**src/rtl/ofmap_stream_out.sv**
```systemverilog
// Output ofmap serializer: buffers wide accumulator words in a small FIFO and emits one lane per beat.
// Optional OFMAP_RELU_EN clamps negative beats to zero at the output mux.
module ofmap_stream_out #(
  parameter int unsigned OFMAP_WIDTH   = 32,
  parameter int unsigned ARRAY_WIDTH   = 4,
  parameter int unsigned FIFO_DEPTH    = 4,
  parameter int unsigned COUNTER_WIDTH = 32
) (
  input  logic                               clk,
  input  logic                               rst_n,
  input  logic                               config_enable,
  input  logic [COUNTER_WIDTH-1:0]           config_data,
  input  logic [OFMAP_WIDTH*ARRAY_WIDTH-1:0] acc_dat,
  input  logic                               acc_vld,
  output logic                               acc_rdy,
  output logic [OFMAP_WIDTH-1:0]             ofmap_dat,
  output logic                               ofmap_vld,
  input  logic                               ofmap_rdy,
  output logic                               layer_done
);

  localparam int unsigned PW = $clog2(FIFO_DEPTH);
  localparam int unsigned LW = (ARRAY_WIDTH > 1) ? $clog2(ARRAY_WIDTH) : 1;
  localparam int unsigned WW = OFMAP_WIDTH * ARRAY_WIDTH;

  logic [WW-1:0]            r_mem [FIFO_DEPTH];
  logic [PW-1:0]            r_wr_ptr;
  logic [PW-1:0]            r_rd_ptr;
  logic [PW:0]              r_count;
  logic [LW-1:0]            r_lane_cnt;
  logic [COUNTER_WIDTH-1:0] r_word_cnt;
  logic [COUNTER_WIDTH-1:0] r_words_total;

  logic                     w_full;
  logic                     w_empty;
  logic                     w_push;
  logic                     w_beat;
  logic                     w_last_lane;
  logic                     w_pop;
  logic                     w_layer_end;
  logic                     w_idle;
  logic [WW-1:0]            w_head;
  logic [OFMAP_WIDTH-1:0]   w_lane;
  logic [OFMAP_WIDTH-1:0]   w_beat_dat;

  assign w_full      = (r_count == (PW+1)'(FIFO_DEPTH));
  assign w_empty     = (r_count == '0);
  assign w_push      = acc_vld && !w_full;
  assign w_beat      = !w_empty && ofmap_rdy;
  assign w_last_lane = (r_lane_cnt == LW'(ARRAY_WIDTH - 1));
  assign w_pop       = w_beat && w_last_lane;
  assign w_layer_end = w_pop && (r_words_total != '0) &&
                       ((r_word_cnt + COUNTER_WIDTH'(1)) == r_words_total);
  assign w_idle      = w_empty && (r_lane_cnt == '0) && (r_word_cnt == '0);

  assign acc_rdy    = !w_full;
  assign ofmap_vld  = !w_empty;
  assign layer_done = w_layer_end;
  assign w_head     = r_mem[r_rd_ptr];

  always_comb begin
    w_lane = '0;
    for (int unsigned i = 0; i < ARRAY_WIDTH; i++) begin
      if (r_lane_cnt == LW'(i)) w_lane = w_head[i*OFMAP_WIDTH +: OFMAP_WIDTH];
    end
  end

`ifdef OFMAP_RELU_EN
  assign w_beat_dat = w_lane[OFMAP_WIDTH-1] ? '0 : w_lane;
`else
  assign w_beat_dat = w_lane;
`endif

  // Storage is not reset; stale entries are unreachable once the occupancy count clears.
  assign ofmap_dat = w_empty ? '0 : w_beat_dat;

  always_ff @(posedge clk) begin
    if (w_push) r_mem[r_wr_ptr] <= acc_dat;
  end

  always_ff @(posedge clk or negedge rst_n) begin
    if (!rst_n) begin
      r_wr_ptr      <= '0;
      r_rd_ptr      <= '0;
      r_count       <= '0;
      r_lane_cnt    <= '0;
      r_word_cnt    <= '0;
      r_words_total <= '0;
    end else begin
      if (w_push) r_wr_ptr <= r_wr_ptr + PW'(1);
      if (w_pop)  r_rd_ptr <= r_rd_ptr + PW'(1);

      if (w_push && !w_pop)      r_count <= r_count + (PW+1)'(1);
      else if (!w_push && w_pop) r_count <= r_count - (PW+1)'(1);

      if (w_beat) r_lane_cnt <= w_last_lane ? '0 : r_lane_cnt + LW'(1);

      if (w_layer_end)  r_word_cnt <= '0;
      else if (w_pop)   r_word_cnt <= r_word_cnt + COUNTER_WIDTH'(1);

      if (config_enable && w_idle) r_words_total <= config_data;
    end
  end

endmodule

```
**config.mk**
```make
export PLATFORM = asap7
export DESIGN_NAME = ofmap_stream_out
export DESIGN_NICKNAME = d
export VERILOG_FILES = /design/src/rtl/ofmap_stream_out.sv
export SDC_FILE = /design/constraint.sdc
export NUM_CORES = 1
export LEC_CHECK = 0
export BUFFER_PORTS_ARGS = -buffer_cell BUFx2_ASAP7_75t_R
export CORE_ASPECT_RATIO = 0.75
export CORE_MARGIN = 3
export CORE_UTILIZATION = 60
export CORNER = BC
export CTS_CLUSTER_SIZE = 12
export DETAILED_ROUTE_END_ITERATION = 8
export PLACE_DENSITY = 0.82
export SETUP_SLACK_MARGIN = 5.0
export SLEW_MARGIN = 20
export SYNTH_ARGS = -nofsm -noshare
export SYNTH_HDL_FRONTEND = slang
export SYNTH_SLANG_ARGS = --single-unit
```
**constraint.sdc**
```tcl
# times in ps, capacitances in fF
create_clock -name clk -period 570 [get_ports clk]
set_clock_uncertainty 5 [all_clocks]
set_input_delay 28.5 -clock clk [delete_from_list [all_inputs] [get_ports clk]]
set_output_delay 28.5 -clock clk [all_outputs]
set_load 0.5 [all_outputs]
```
## Word-level counts from Yosys, hierarchy flattened

Memories as Yosys holds them, arrays and structs flattened.
Cells that the tools add are included.

| storage, ports and cells | value |
|---|---|
| memories kept | 1 |
| output and inout bits | 35 |
| register bits after elaboration | 73 |
| memory bits (writable) | 512 |

| operators by class | value |
|---|---|
| add/sub/neg operators | 6 |
| reductions and logical operators | 20 |
| muxes and demuxes | 12 |
| eq/ne operators | 5 |

Memory list:

| name | words | width | rd ports | clocked after Yosys merged registers in | write ports | RTL line | source |
|---|---|---|---|---|---|---|---|
| r_mem | 4 | 128 | 1 | 0 | 1 | 26 | `logic [WW-1:0] r_mem [FIFO_DEPTH];` |

Operator list:

| kind | number |
|---|---|
| $mux 32 | 7 |
| $add 32x1->32 const B | 1 |
| $eq 32x32->1 | 1 |
| $logic_not 32->1 | 1 |
| $reduce_bool 32->1 | 1 |
| $logic_and 1x1->1 | 10 |
| $add 2x1->2 const B | 3 |
| $mux 3 | 2 |
| $eq 2x2->1 const B | 2 |
| $logic_not 1->1 | 4 |
| $reduce_bool 2->1 | 2 |
| $add 3x1->3 const B | 1 |
| $eq 3x3->1 const B | 1 |
| $logic_not 3->1 | 1 |
| $sub 3x1->3 const B | 1 |
| $eq 2x1->1 const B | 1 |
| $logic_not 2->1 | 1 |
| $mux 1 | 2 |
| $mux 2 | 1 |

## Logic depth before layout (Yosys ltp)

Gate-level depths: netlist (run 1).

| depth | value |
|---|---|
| word-level depth | 7 |
| mapped depth | 13 |
| gate-level depth less buffers | 9 |

## Worst setup path before layout (run 1)

OpenSTA, ideal clock, no wires.

| path | value |
|---|---|
| kind | register to register |
| start point | register r_word_cnt[4] |
| end point | register r_word_cnt[20] |
| path buffers | 3 |
| arrival time | 356.3 ps |
| data required time | 559.3 ps |
| cell stages (with the launch flop) | 13 |
| path slack | 203.0 ps |
| period minus slack after synthesis | 367.0 ps |
| path through | DFFASRHQNx1 > OR5x1 > BUFx3 > OR3x2 > OR3x2 > AO33x2 > OR5x1 > OR5x1 > OR4x1 > BUFx6f > AND2x4 > BUFx6f > AO32x1 |

| between the ends | value |
|---|---|
| word-level cells in the longest chain between the ends | 4 |

Ends and longest elaborated chain:

| element | RTL line | source |
|---|---|---|
| start, declared | 31 | `logic [COUNTER_WIDTH-1:0] r_word_cnt;` |
| start signal, assigned | 99 | `else if (w_pop) r_word_cnt <= r_word_cnt + COUNTER_WIDTH'(1);` |
| $add 32x1->32 (*) | 53, 99 |  |
| $eq 32x32->1 | 53 | `((r_word_cnt + COUNTER_WIDTH'(1)) == r_words_total);` |
| $logic_and 1x1->1 | 52 | `assign w_layer_end = w_pop && (r_words_total != '0) &&` |
| $mux 32 / $reduce_bool 2->1 (equally long branches) | - |  |

Mark *: on every way between the ends. The rest lies on a longest branch, timed or not. The select of a mux whose other input is x is not followed.
A chain may end at the register's enable or synchronous reset.

## Worst setup path after layout (run 1)

| path | value |
|---|---|
| start point | register r_word_cnt[4] |
| end point | output layer_done |

| between the ends | value |
|---|---|
| word-level cells in the longest chain between the ends | 3 |

Ends and longest elaborated chain:

| element | RTL line | source |
|---|---|---|
| $add 32x1->32 | 53 |  |
| $eq 32x32->1 | 53 |  |
| $logic_and 1x1->1 | 52 |  |
| end, declared | 19 | `output logic layer_done` |

Every way passes these cells.

==> metrics.yaml, run 1 <==
status: "finished with violations"
violations: "max-slew violations"
synth_area_leaders: "DFFHQNx1, AO21x1, NOR2x1, OA211x2, DFFASRHQNx1"
clockBufferDepth: 3
htreeDepth: 2
ys_seq_elements: 585
routedWlPerCell_um: 2.43
die_h_um: 28.6
startpoint_type: "flop"
grt_pass1_vias: 29900
seq_area_frac_synth: 0.435
diodes: 0
core_um2: 665
gp_congestion: 0.573
die_width_um: 36.1
cts_made_buffers: 54
grtUsagem2: 0.254
grt_use_m4: 0.0346
ff2ff_setup_slack_ps: 98
fin_tns_setup_ps: 0
fin_ws_ps: 37.6
hpwl_mm: 6.34
nNetsFinal: 4254
syn_area_per_cell_um2: 0.127
swShare: 0.346
track_usage: 0.116
ys_warn_count: 1
clockRootBuffer: "BUFx8"
ys_types: 36
pwr-share-comb: 0.484
setup.worst_path.end_class: "primary output"
fmax_ghz: 1.88
synthCells: 3209
instances_no_fill: 4308
post-route-min-period_ps: 532
cts_tree: "built"
cap_viol_max_count: 0
start_util: 0.612
critPathRequiredTime_ps: 537
synth_top_area_frac: 0.367
pwr-share-seq: 0.359
holdWs_ps: 1.74
grt_pass1_wl_mm: 15.8
via_per_inst: 7.57
use_m3: 0.240
clk_latency_ps: 81
worst-setup-path-type: "flop to primary output"
drcViolationCount: 0
dp.cells: 3462
busiest_layer: "M2"
synth_area_um2: 407
place_ws_ps: 115
clk_pin_slew_ps: 11
dieArea_um2: 1030
via_count: 32600
tightest_slew_ps: 420
drive_above_1_share: 0.360
crit_arrival_ps: 499
hold_violations: 0
drtIter0Drc: 881
slew_violations: 103
area_growth_syn_to_layout_pct: 21.1
finalCritPeriodShare: 0.934
fillers: 2963
gr-total-overflow: 0
drt_wl_total_mm: 10.5
power.leakage_uw: 0.298
slew_headroom: -0.311
power.density_nw_per_um2: 19400
rows: 82
ant_nets: 0
p_clk_frac: 0.157
max-vdd-ir-drop_v: 0.0107
portBuffers: 199
cts_sinks: 585
finalSetupViolations: 0
io_pins: 200
hold_path_class: "input port to flop"
drt_pass1_iterations: 4
yosys.area.top_type: "DFFHQNx1"
power_switching_uw: 3310
power.internal_uw: 6270
grt_setup_unrepaired: "false"
grt_max_degree: 238
path_max_fanout: 19
[critical path, stage by stage, from the launching register on]
cell and delay, ps:
DFFASRHQNx1 59, OR5x1 37, BUFx3 24, OR3x2 45
OR3x2 40, AO33x2 32, OR5x1 33, OR5x1 33
OR4x1 67, INVx1 18, BUFx2 17
[layout by cell type, fill, tap and decap left out, types with 2 or more instances in the layout]
cell	netlist	routed
AND4x1	13	13
AND2x2	48	46
TIEHIx1	1	73
BUFx3	4	17
AOI21x1	6	6
OR3x1	101	101
AO21x1	602	602
BUFx2	247	980
OAI21x1	34	34
OR3x2	2	2
XNOR2x2	33	33
OR4x1	22	22
AND2x6	0	2
AO22x1	15	15
AO221x1	15	15
AND3x1	69	67
OR2x2	16	16
NOR2x1	566	566
INVx2	0	2
OR5x1	10	10
DFFASRHQNx1	73	73
NOR3x1	5	5
INVx1	264	262
XOR2x2	9	9
AND5x1	9	8
DFFHQNx1	512	512
AND3x4	0	2
OA211x2	239	239
BUFx8	0	5
BUFx6f	3	12
AO32x1	9	9
OA21x2	44	44
NAND2x1	230	230
BUFx16f	0	57
OAI22x1	2	2
[per-layer routing]
| metal | share of wire | routed length [um] | up-vias |
|---|---|---|---|
| M6 | 0 | 0 | 0 |
| M5 | 0.043 | 448 | 2 |
| M2 | 0.33 | 3450 | 17400 |
| M4 | 0.13 | 1410 | 357 |
| M1 | - | - | 12400 |
| M7 | 0 | 0 | - |
| M3 | 0.49 | 5170 | 2452 |
[kinds of logic (layout without fill, tap and decap cells)]
logic type / count (synthesis) / in the layout / synth area share
simple gates: 1094 / 1094 / 0.239
xor+xnor: 42 / 42 / 0.0165
compound gates: 969 / 969 / 0.235
flops: 585 / 585 / 0.435
buf+inv: 518 / 1339 / 0.0745
other cells: 1 / 73 / 0.000107
[area by class of cell]
cell class | instances | area [um^2] | area share
clock inverter | 2 | 0.583 | 0.00118
inverter | 264 | 11.6 | 0.0235
tie | 73 | 3.19 | 0.00647
tap | 206 | 6.01 | 0.0122
timing repair buffer | 1006 | 76.6 | 0.155
clock buffer | 67 | 17.9 | 0.0364
multi-input combinational | 2105 | 200 | 0.406
sequential | 585 | 177 | 0.359
[power by group through the flow]
| stage | sequential, uW | clock, uW | combinational (uW) |
|---|---|---|---|
| 2_1_floorplan | 3410 | 0 | 3580 |
| 3_3_place_gp | 3450 | 0 | 4100 |
| 3_5_place_dp | 3470 | 0 | 4160 |
| 4_1_cts | 3430 | 1500 | 4480 |
| 5_1_grt | 3470 | 1550 | 4780 |
| 6_report | 3440 | 1500 | 4640 |
[flip-flops by register name (all words and copies together), names as in the netlist]
register and count:
r_count 3, r_word_cnt 32, r_mem 512, r_wr_ptr 2, r_lane_cnt 2, r_words_total 32
r_rd_ptr 2
[worst paths after layout]
kind | end | cells past startpoint | start
hold / removal | r_mem[3][68] | 5 | acc_dat[68]
min in group asynchronous | r_words_total[30] | 6 | rst_n
hold reg to reg | r_mem[0][72] | 2 | r_mem[0][72]
setup / recovery | layer_done | 10 | r_word_cnt[4]
setup reg to reg | r_word_cnt[18] | 10 | r_word_cnt[3]
max in group asynchronous | r_rd_ptr[0] | 5 | rst_n
[synthesized netlist by cell type]
master / instances
AND2x2: 48
AND2x4: 1
AND3x1: 69
AND4x1: 13
AND5x1: 9
AO21x1: 602
AO221x1: 15
AO22x1: 15
AO31x2: 1
AO32x1: 9
AO33x2: 1
AOI21x1: 6
AOI22x1: 1
BUFx2: 247
BUFx3: 4
BUFx6f: 3
DFFASRHQNx1: 73
DFFHQNx1: 512
INVx1: 264
NAND2x1: 230
NAND3x1: 1
NOR2x1: 566
NOR3x1: 5
OA211x2: 239
OA21x2: 44
OAI21x1: 34
OAI22x1: 2
OR2x2: 16
OR3x1: 101
OR3x2: 2
OR4x1: 22
OR4x2: 1
OR5x1: 10
TIEHIx1: 1
XNOR2x2: 33
XOR2x2: 9
[metrics by stage]
| stage | utilization | cell area [um^2] | power, uW |
|---|---|---|---|
| after floorplan | - | 410 | 6990 |
| after detailed placement | 0.626 | 416 | 7630 |
| after CTS | 0.732 | 486 | 9410 |
| after global routing | 0.742 | 493 | 9800 |
| final | 0.742 | 493 | 9580 |
| after global placement | 0.626 | 416 | 7550 |
[repair_timing]
item / CTS / global route
hold buffers: 708 / 62
setup buffers: 0 / 0
endpoints found under the hold margin: 573 / 74
gates resized for setup: 0 / 0
(Power assumes the default switching activity.)
==> inputs of run 2 (changes only) <==
--- a/config.mk
+++ b/config.mk
@@ -14,7 +14,6 @@
 export DETAILED_ROUTE_END_ITERATION = 8
 export PLACE_DENSITY = 0.82
 export SETUP_SLACK_MARGIN = 5.0
-export SLEW_MARGIN = 20
 export SYNTH_ARGS = -nofsm -noshare
 export SYNTH_HDL_FRONTEND = slang
 export SYNTH_SLANG_ARGS = --single-unit
==> constraint.sdc (replaced) <==
# times in ps, capacitances in fF
create_clock -name clk -period 565 [get_ports clk]
set_clock_uncertainty 5 [all_clocks]
set_input_delay 28.25 -clock clk [delete_from_list [all_inputs] [get_ports clk]]
set_output_delay 28.25 -clock clk [all_outputs]
set_load 0.5 [all_outputs]
==> run 2 against run 1 <==
Compared with the run above:
- the flow still finishes with violations (max-slew violations)
- setup slack got worse by 6.1 ps
- via count decreased by 0.67%
- sequential power about the same
- power increased by 0.83%
- hold slack improved by 1.5 ps
- cell count increased by 0.19%
==> metrics.yaml, run 2 (same netlist as run 1, synthesis figures left out) <==
path_max_fanout: 19  # unchanged
cts_made_buffers: 54  # unchanged
grt_pass1_wl_mm: 15.8  # unchanged
worst-setup-path-type: "flop to primary output"
dp.cells: 3460  # -0.058%
gp_congestion: 0.576  # +0.52%
slew_violations: 140  # +36%
hold_violations: 0  # unchanged
slew_headroom: -0.111  # +0.200
largest_register_ffs: 512  # unchanged
io_pins: 200  # unchanged
diodes: 0  # unchanged
routedWlPerCell_um: 2.42  # -0.46%
m4_length_mm: 1.42  # +1.1%
regMostFlops: "r_mem"
place_area_um2: 416  # about the same
nNetsFinal: 4263  # +0.21%
critPathRequiredTime_ps: 532  # -5 ps
clockRootBuffer: "BUFx8"
grt_pass1_vias: 29800  # -0.35%
crit_arrival_ps: 500  # about the same
start_util: 0.612  # unchanged
cp_cell_sequence: "OR5x1, OR3x2, OR3x2, AO33x2, OR5x1, OR5x1, OR4x2, INVx1, BUFx2"
dieArea_um2: 1030  # unchanged
instances_no_fill: 4316  # +0.19%
track_usage: 0.116  # about the same
cts_tree: "built"
violations: "max-slew violations"
critical_path_buf_inv_count: 2  # -1
area_growth_syn_to_layout_pct: 20.9
cap_viol_max_count: 0  # unchanged
power.density_nw_per_um2: 19600  # +1.0%
finalSetupViolations: 0  # unchanged
core_um2: 665  # unchanged
power_switching_uw: 3330  # +0.66%
drt_wl_total_mm: 10.4  # -0.28%
drt_pass1_iterations: 4  # unchanged
via_count: 32400  # -0.67%
cpPeakStageDelay_ps: 72  # +5 ps
startpoint_type: "flop"
clk_pin_slew_ps: 11  # about the same
pwr-share-seq: 0.359  # about the same
drtIter0Drc: 847  # -3.9%
p_clk_frac: 0.157  # about the same
swShare: 0.345  # -0.000588
pwr-share-comb: 0.484  # about the same
power.total_uw: 9660  # +0.83%
clockBufferDepth: 3  # unchanged
gr-total-overflow: 0  # unchanged
fin_tns_setup_ps: 0  # unchanged
wl_m3_mm: 5.19  # +0.37%
power.leakage_uw: 0.296  # -0.63%
hpwl_mm: 6.28  # -1.0%
tightest_slew_ps: 356  # -64.1 ps
final_cell_mix: "BUFx2, AO21x1, NOR2x1"
fmax_ghz: 1.87
reg_top3: "r_mem x512, r_word_cnt x32, r_words_total x32"
via_per_inst: 7.51  # -0.85%
setup.worst_path.end_class: "primary output"
die_width_um: 36.1  # unchanged
portBuffers: 199  # unchanged
hold_path_class: "input port to flop"
cts_sinks: 585  # unchanged
drcViolationCount: 0  # unchanged
status: "finished with violations"
clk_latency_ps: 80  # about the same
design_area_um2: 492  # -0.18%
max-vdd-ir-drop_v: 0.0106  # -0.97%
htreeDepth: 2  # unchanged
critPathMostFrequentCell: "OR5x1"
final_common_cell: "BUFx2"
finalCritPeriodShare: 0.944
power.internal_uw: 6330  # +0.92%
ant_nets: 0  # unchanged
post-route-min-period_ps: 534
path_delay_family: "simple AND/OR/NAND/NOR gates"
grt_max_degree: 148  # -38%
grt_setup_unrepaired: "false"
m2_length_mm: 3.42  # -0.98%
die_h_um: 28.6  # unchanged
slowest_stage: "OR5x1"
rows: 82  # unchanged
drive_above_1_share: 0.361  # +0.00149
## run 2: power by group through the flow
| stage | Sequential [uW] | Combinational [uW] | Clock, uW |
|---|---|---|---|
| floorplan | 3440 | 3610 | 0 |
| global route | 3500 | 4820 | 1570 |
| global placement | 3480 | 4130 | 0 |
| detailed placement | 3500 | 4190 | 0 |
| finish | 3470 | 4670 | 1520 |
| CTS | 3460 | 4510 | 1510 |
## run 2: metrics by stage
stage / worst slack [ps] / hold slack, ps / util
finish: 31.5 / 3.23 / 0.741
global route: 21.0 / -0.0506 / 0.741
CTS: 19.7 / -40.8 / 0.732
detailed placement: 93.2 / 27.8 / 0.626
global placement: 97.4 / 28.1 / 0.626
floorplan: 198 / 6.35 / -
## run 2: area by class of cell
class | instances | area [um^2]
clock buffer | 66 | 17.9
timing repair buffer | 1015 | 75.6
tie | 73 | 3.19
tap | 206 | 6.01
clock inverter | 2 | 0.758
inverter | 264 | 11.6
sequential | 585 | 177
fill | 3010 | 172
multi-input combinational | 2105 | 200
## run 2: layer usage
metal	track usage	part of all wire	vias up
M1	-	-	12400
M4	0.0351	0.14	333
M5	0.0301	0.040	6
M3	0.243	0.50	2391
M7	0	0	-
M6	0	0	0
M2	0.252	0.33	17300
## run 2: worst paths after layout
check | startpoint | slack (ps) | depth (start not counted) | endpoint
min in group asynchronous | rst_n | 10 | 7 | r_words_total[25]
max in group asynchronous | rst_n | 475 | 6 | r_word_cnt[29]
worst max register to register | r_word_cnt[3] | 91 | 9 | r_word_cnt[18]
worst min register to register | r_mem[1][68] | 44 | 2 | r_mem[1][68]
worst max-delay path | r_word_cnt[4] | 31 | 9 | layer_done
worst min-delay path | config_data[19] | 3 | 6 | r_words_total[19]
## run 2: tightest hold or removal path: cells and delay by family
family	cells	cell delay, ps
buffers and inverters	5	59
AO/OA/AOI/OAI	1	14
## run 2: timing repair
| action | 4_1_cts | 5_1_grt |
|---|---|---|
| endpoints found under the hold margin | 579 | 89 |
| gates resized for setup | 0 | 1 |
| setup endpoints to repair | 0 | 1 |
| hold buffers | 706 | 82 |
| setup buffers | 0 | 0 |
==> inputs of run 3 (changes only) <==
--- a/config.mk
+++ b/config.mk
@@ -5,6 +5,7 @@
 export SDC_FILE = /design/constraint.sdc
 export NUM_CORES = 1
 export LEC_CHECK = 0
+export ABC_AREA = 1
 export BUFFER_PORTS_ARGS = -buffer_cell BUFx2_ASAP7_75t_R
 export CORE_ASPECT_RATIO = 0.75
 export CORE_MARGIN = 3
==> run 3 against run 2 <==
Compared with the run above:
- the flow now finishes without violations
- count of clock-buffer cells in the layout is 1 higher
- die area hardly changed
- first-iteration DRC count down 15%
- hold slack worse by 0.27 ps
- sequential power hardly changed
==> metrics.yaml, run 3 <==
path_max_fanout: 89  # +70
swShare: 0.347  # +0.00239
cts_setup_buffers: 0  # unchanged
final_cell_mix: "BUFx2, AO21x1, DFFHQNx1"
crit_arrival_ps: 517  # +17 ps
clk_pin_slew_ps: 11  # about the same
nNetsFinal: 4177  # -2.0%
dieArea_um2: 1030  # about the same
critical_path_buf_inv_count: 5  # +3
max-vdd-ir-drop_v: 0.00703  # -34%
dp.cells: 3394  # -1.9%
rows: 82  # unchanged
finalSetupViolations: 0  # unchanged
clk_latency_ps: 81  # about the same
io_pins: 200  # unchanged
grt_pass1_vias: 29700  # -0.26%
core_um2: 665  # unchanged
htreeDepth: 2  # unchanged
drt_pass1_iterations: 5  # +1
synth_commonest_cells: "AO21x1, DFFHQNx1, NAND2x1, NOR2x1, OA21x2"
slew_violations: 0  # -100%
m4_length_mm: 1.80  # +26%
slew_headroom: 0.0116  # +0.123
synth_compound_area_frac: 0.305  # +0.0697
synth_simple_gate_area_frac: 0.194  # -0.0455
synth_xor_area_frac: 0.0131  # -0.00342
ys_types: 35  # -2.8%
reg_top3: "r_mem x512, r_word_cnt x32, r_words_total x32"
instances_no_fill: 4232  # -1.9%
tightest_slew_ps: 316  # -39.2 ps
portBuffers: 199  # unchanged
gr-total-overflow: 0  # unchanged
setup.worst_path.end_class: "primary output"
cts_sinks: 585  # unchanged
clockBufferDepth: 3  # unchanged
via_per_inst: 7.81  # +4.0%
syn_area_per_cell_um2: 0.130  # +2.6%
cts_made_buffers: 54  # unchanged
synthAdderAreaFrac: 0  # unchanged
synth_comb_area_leader: "compound AO/OA/AOI/OAI gates"
p_clk_frac: 0.157  # about the same
via_count: 33100  # +2.0%
critPathRequiredTime_ps: 532  # about the same
gp_congestion: 0.610  # +6.0%
seq_area_frac_synth: 0.434  # -0.000482
m2_length_mm: 3.64  # +6.5%
slowest_stage: "BUFx16f"
fmax_ghz: 1.82  # -3.0%
cp_cell_sequence: "BUFx3, BUFx6f, BUFx16f, BUFx16f, AO21x1, AO21x1, NAND2x1, AO221x1, OA21x2, BUFx2"
start_util: 0.613  # +0.000680
grt_setup_unrepaired: "false"
power_switching_uw: 3360  # +0.99%
pwr-share-comb: 0.485  # about the same
startpoint_type: "flop"
hold_path_class: "input port to flop"
cts_tree: "built"
power.density_nw_per_um2: 19700  # +0.35%
synth_most_common_cell: "AO21x1"
cpPeakStageDelay_ps: 52  # -20 ps
ant_nets: 0  # unchanged
die_h_um: 28.6  # about the same
drcViolationCount: 0  # unchanged
yosys.area.top_type: "DFFHQNx1"
synthCells: 3132  # -2.4%
synth_area_leaders: "DFFHQNx1, AO21x1, NAND2x1, NOR2x1, DFFASRHQNx1"
postSynth.topFlopCell: "DFFHQNx1"
area_growth_syn_to_layout_pct: 20.7
pwr-share-seq: 0.357  # -0.002
finalCritPeriodShare: 0.974  # +0.0293
fin_tns_setup_ps: 0  # unchanged
hold_violations: 0  # unchanged
diodes: 0  # unchanged
drive_above_1_share: 0.354  # -0.00687
wl_m3_mm: 5.09  # -1.8%
grt_pass1_wl_mm: 16.3  # +3.3%
grt_max_degree: 167  # +13%
hpwl_mm: 6.89  # +9.9%
path_delay_family: "buffers and inverters"
drtIter0Drc: 721  # -15%
status: "completed"
regMostFlops: "r_mem"
cap_viol_max_count: 0  # unchanged
routedWlPerCell_um: 2.58  # +6.5%
synth_async_sr_flop_share: 0.125  # unchanged
worst-setup-path-type: "flop to primary output"
final_common_cell: "BUFx2"
drt_wl_total_mm: 10.9  # +4.5%
largest_register_ffs: 512  # unchanged
synth_top_area_frac: 0.366  # -0.000407
ys_warn_count: 1  # unchanged
power.leakage_uw: 0.291  # -1.5%
synth_area_um2: 408  # +0.11%
post-route-min-period_ps: 550  # +16.6 ps
power.internal_uw: 6320  # about the same
ys_seq_elements: 585  # unchanged
clockRootBuffer: "BUFx8"
die_width_um: 36.1  # about the same
track_usage: 0.120  # +0.00487
==> run 3: cell count changes after synthesis, moves of 48 or more <==
cell / previous run / this run
AO21x1: 602 / 905
OA211x2: 239 / 0
OA21x2: 44 / 264
NOR2x1: 566 / 354
INVx1: 264 / 60
NAND2x1: 230 / 414
OR3x1: 101 / 2
OAI21x1: 34 / 87
AND3x1: 69 / 21
==> run 3: final timing paths <==
| path | startpoint | to | slack, ps | cells after the start |
|---|---|---|---|---|
| worst min-delay path | acc_dat[80] | r_mem[1][80] | 3 | 5 |
| worst min register to register | r_mem[2][0] | r_mem[2][0] | 40 | 2 |
| max in group asynchronous | rst_n | r_word_cnt[0] | 497 | 6 |
| worst max register to register | r_word_cnt[0] | r_word_cnt[6] | 152 | 13 |
| min in group asynchronous | rst_n | r_words_total[26] | 12 | 6 |
| worst max-delay path | r_rd_ptr[1] | ofmap_dat[12] | 15 | 10 |
==> run 3: what timing repair did <==
| action | CTS | global route |
|---|---|---|
| setup endpoints to repair | 0 | 0 |
| hold buffers | 694 | 71 |
| endpoints found under the hold margin | 576 | 93 |
| resized for setup | 0 | 0 |
==> run 3: area by class of cell <==
type | count | area (um^2)
inverters | 63 | 2.86
flip-flops and latches | 585 | 177
clock inverters | 3 | 1.14
fillers | 2910 | 173
clock buffers | 67 | 17.7
tie cells | 73 | 3.19
well taps | 206 | 6.01
multi-input cells | 2230 | 209
repair buffers | 1005 | 75.4
==> run 3: cells by family after synthesis <==
kind of cell	count (synthesis)
AOI/OAI and AO/OA	1322
xor gates and xnor gates	33
buffers and inverters	316
DFF	585
other	1
and+or+nand+nor	875
==> run 3: tightest hold or removal path: stages <==
cell and delay [ps]:
BUFx2 11, BUFx2 14, BUFx2 13, BUFx2 15, AO21x1 15
==> run 3: power groups by stage <==
| stage | registers (uW) | clock network, uW | logic (uW) |
|---|---|---|---|
| floorplan | 3390 | 0 | 3670 |
| global placement | 3470 | 0 | 4180 |
| detailed placement | 3490 | 0 | 4230 |
| CTS | 3450 | 1520 | 4530 |
| global route | 3490 | 1570 | 4830 |
| finish | 3460 | 1520 | 4700 |
==> run 3: layer usage <==
metal | vias up | share of wire | GRT usage
M1 | 12200 | - | -
M2 | 17700 | 0.33 | 0.275
M3 | 2788 | 0.47 | 0.232
M4 | 314 | 0.16 | 0.0525
M5 | 12 | 0.034 | 0.0295
M6 | 0 | 0.00055 | 0
M7 | - | 0 | 0
==> run 3: per-stage QoR <==
step	hold slack (ps)	power [uW]	worst slack, ps	utilization	area [um^2]
4_1_cts	-40.0	9500	66.4	0.731	486
2_1_floorplan	6.35	7050	260	-	411
5_1_grt	0.228	9900	43.3	0.740	492
3_3_place_gp	37.5	7650	159	0.627	416
6_report	2.96	9690	14.9	0.740	492
3_5_place_dp	37.5	7720	153	0.627	416
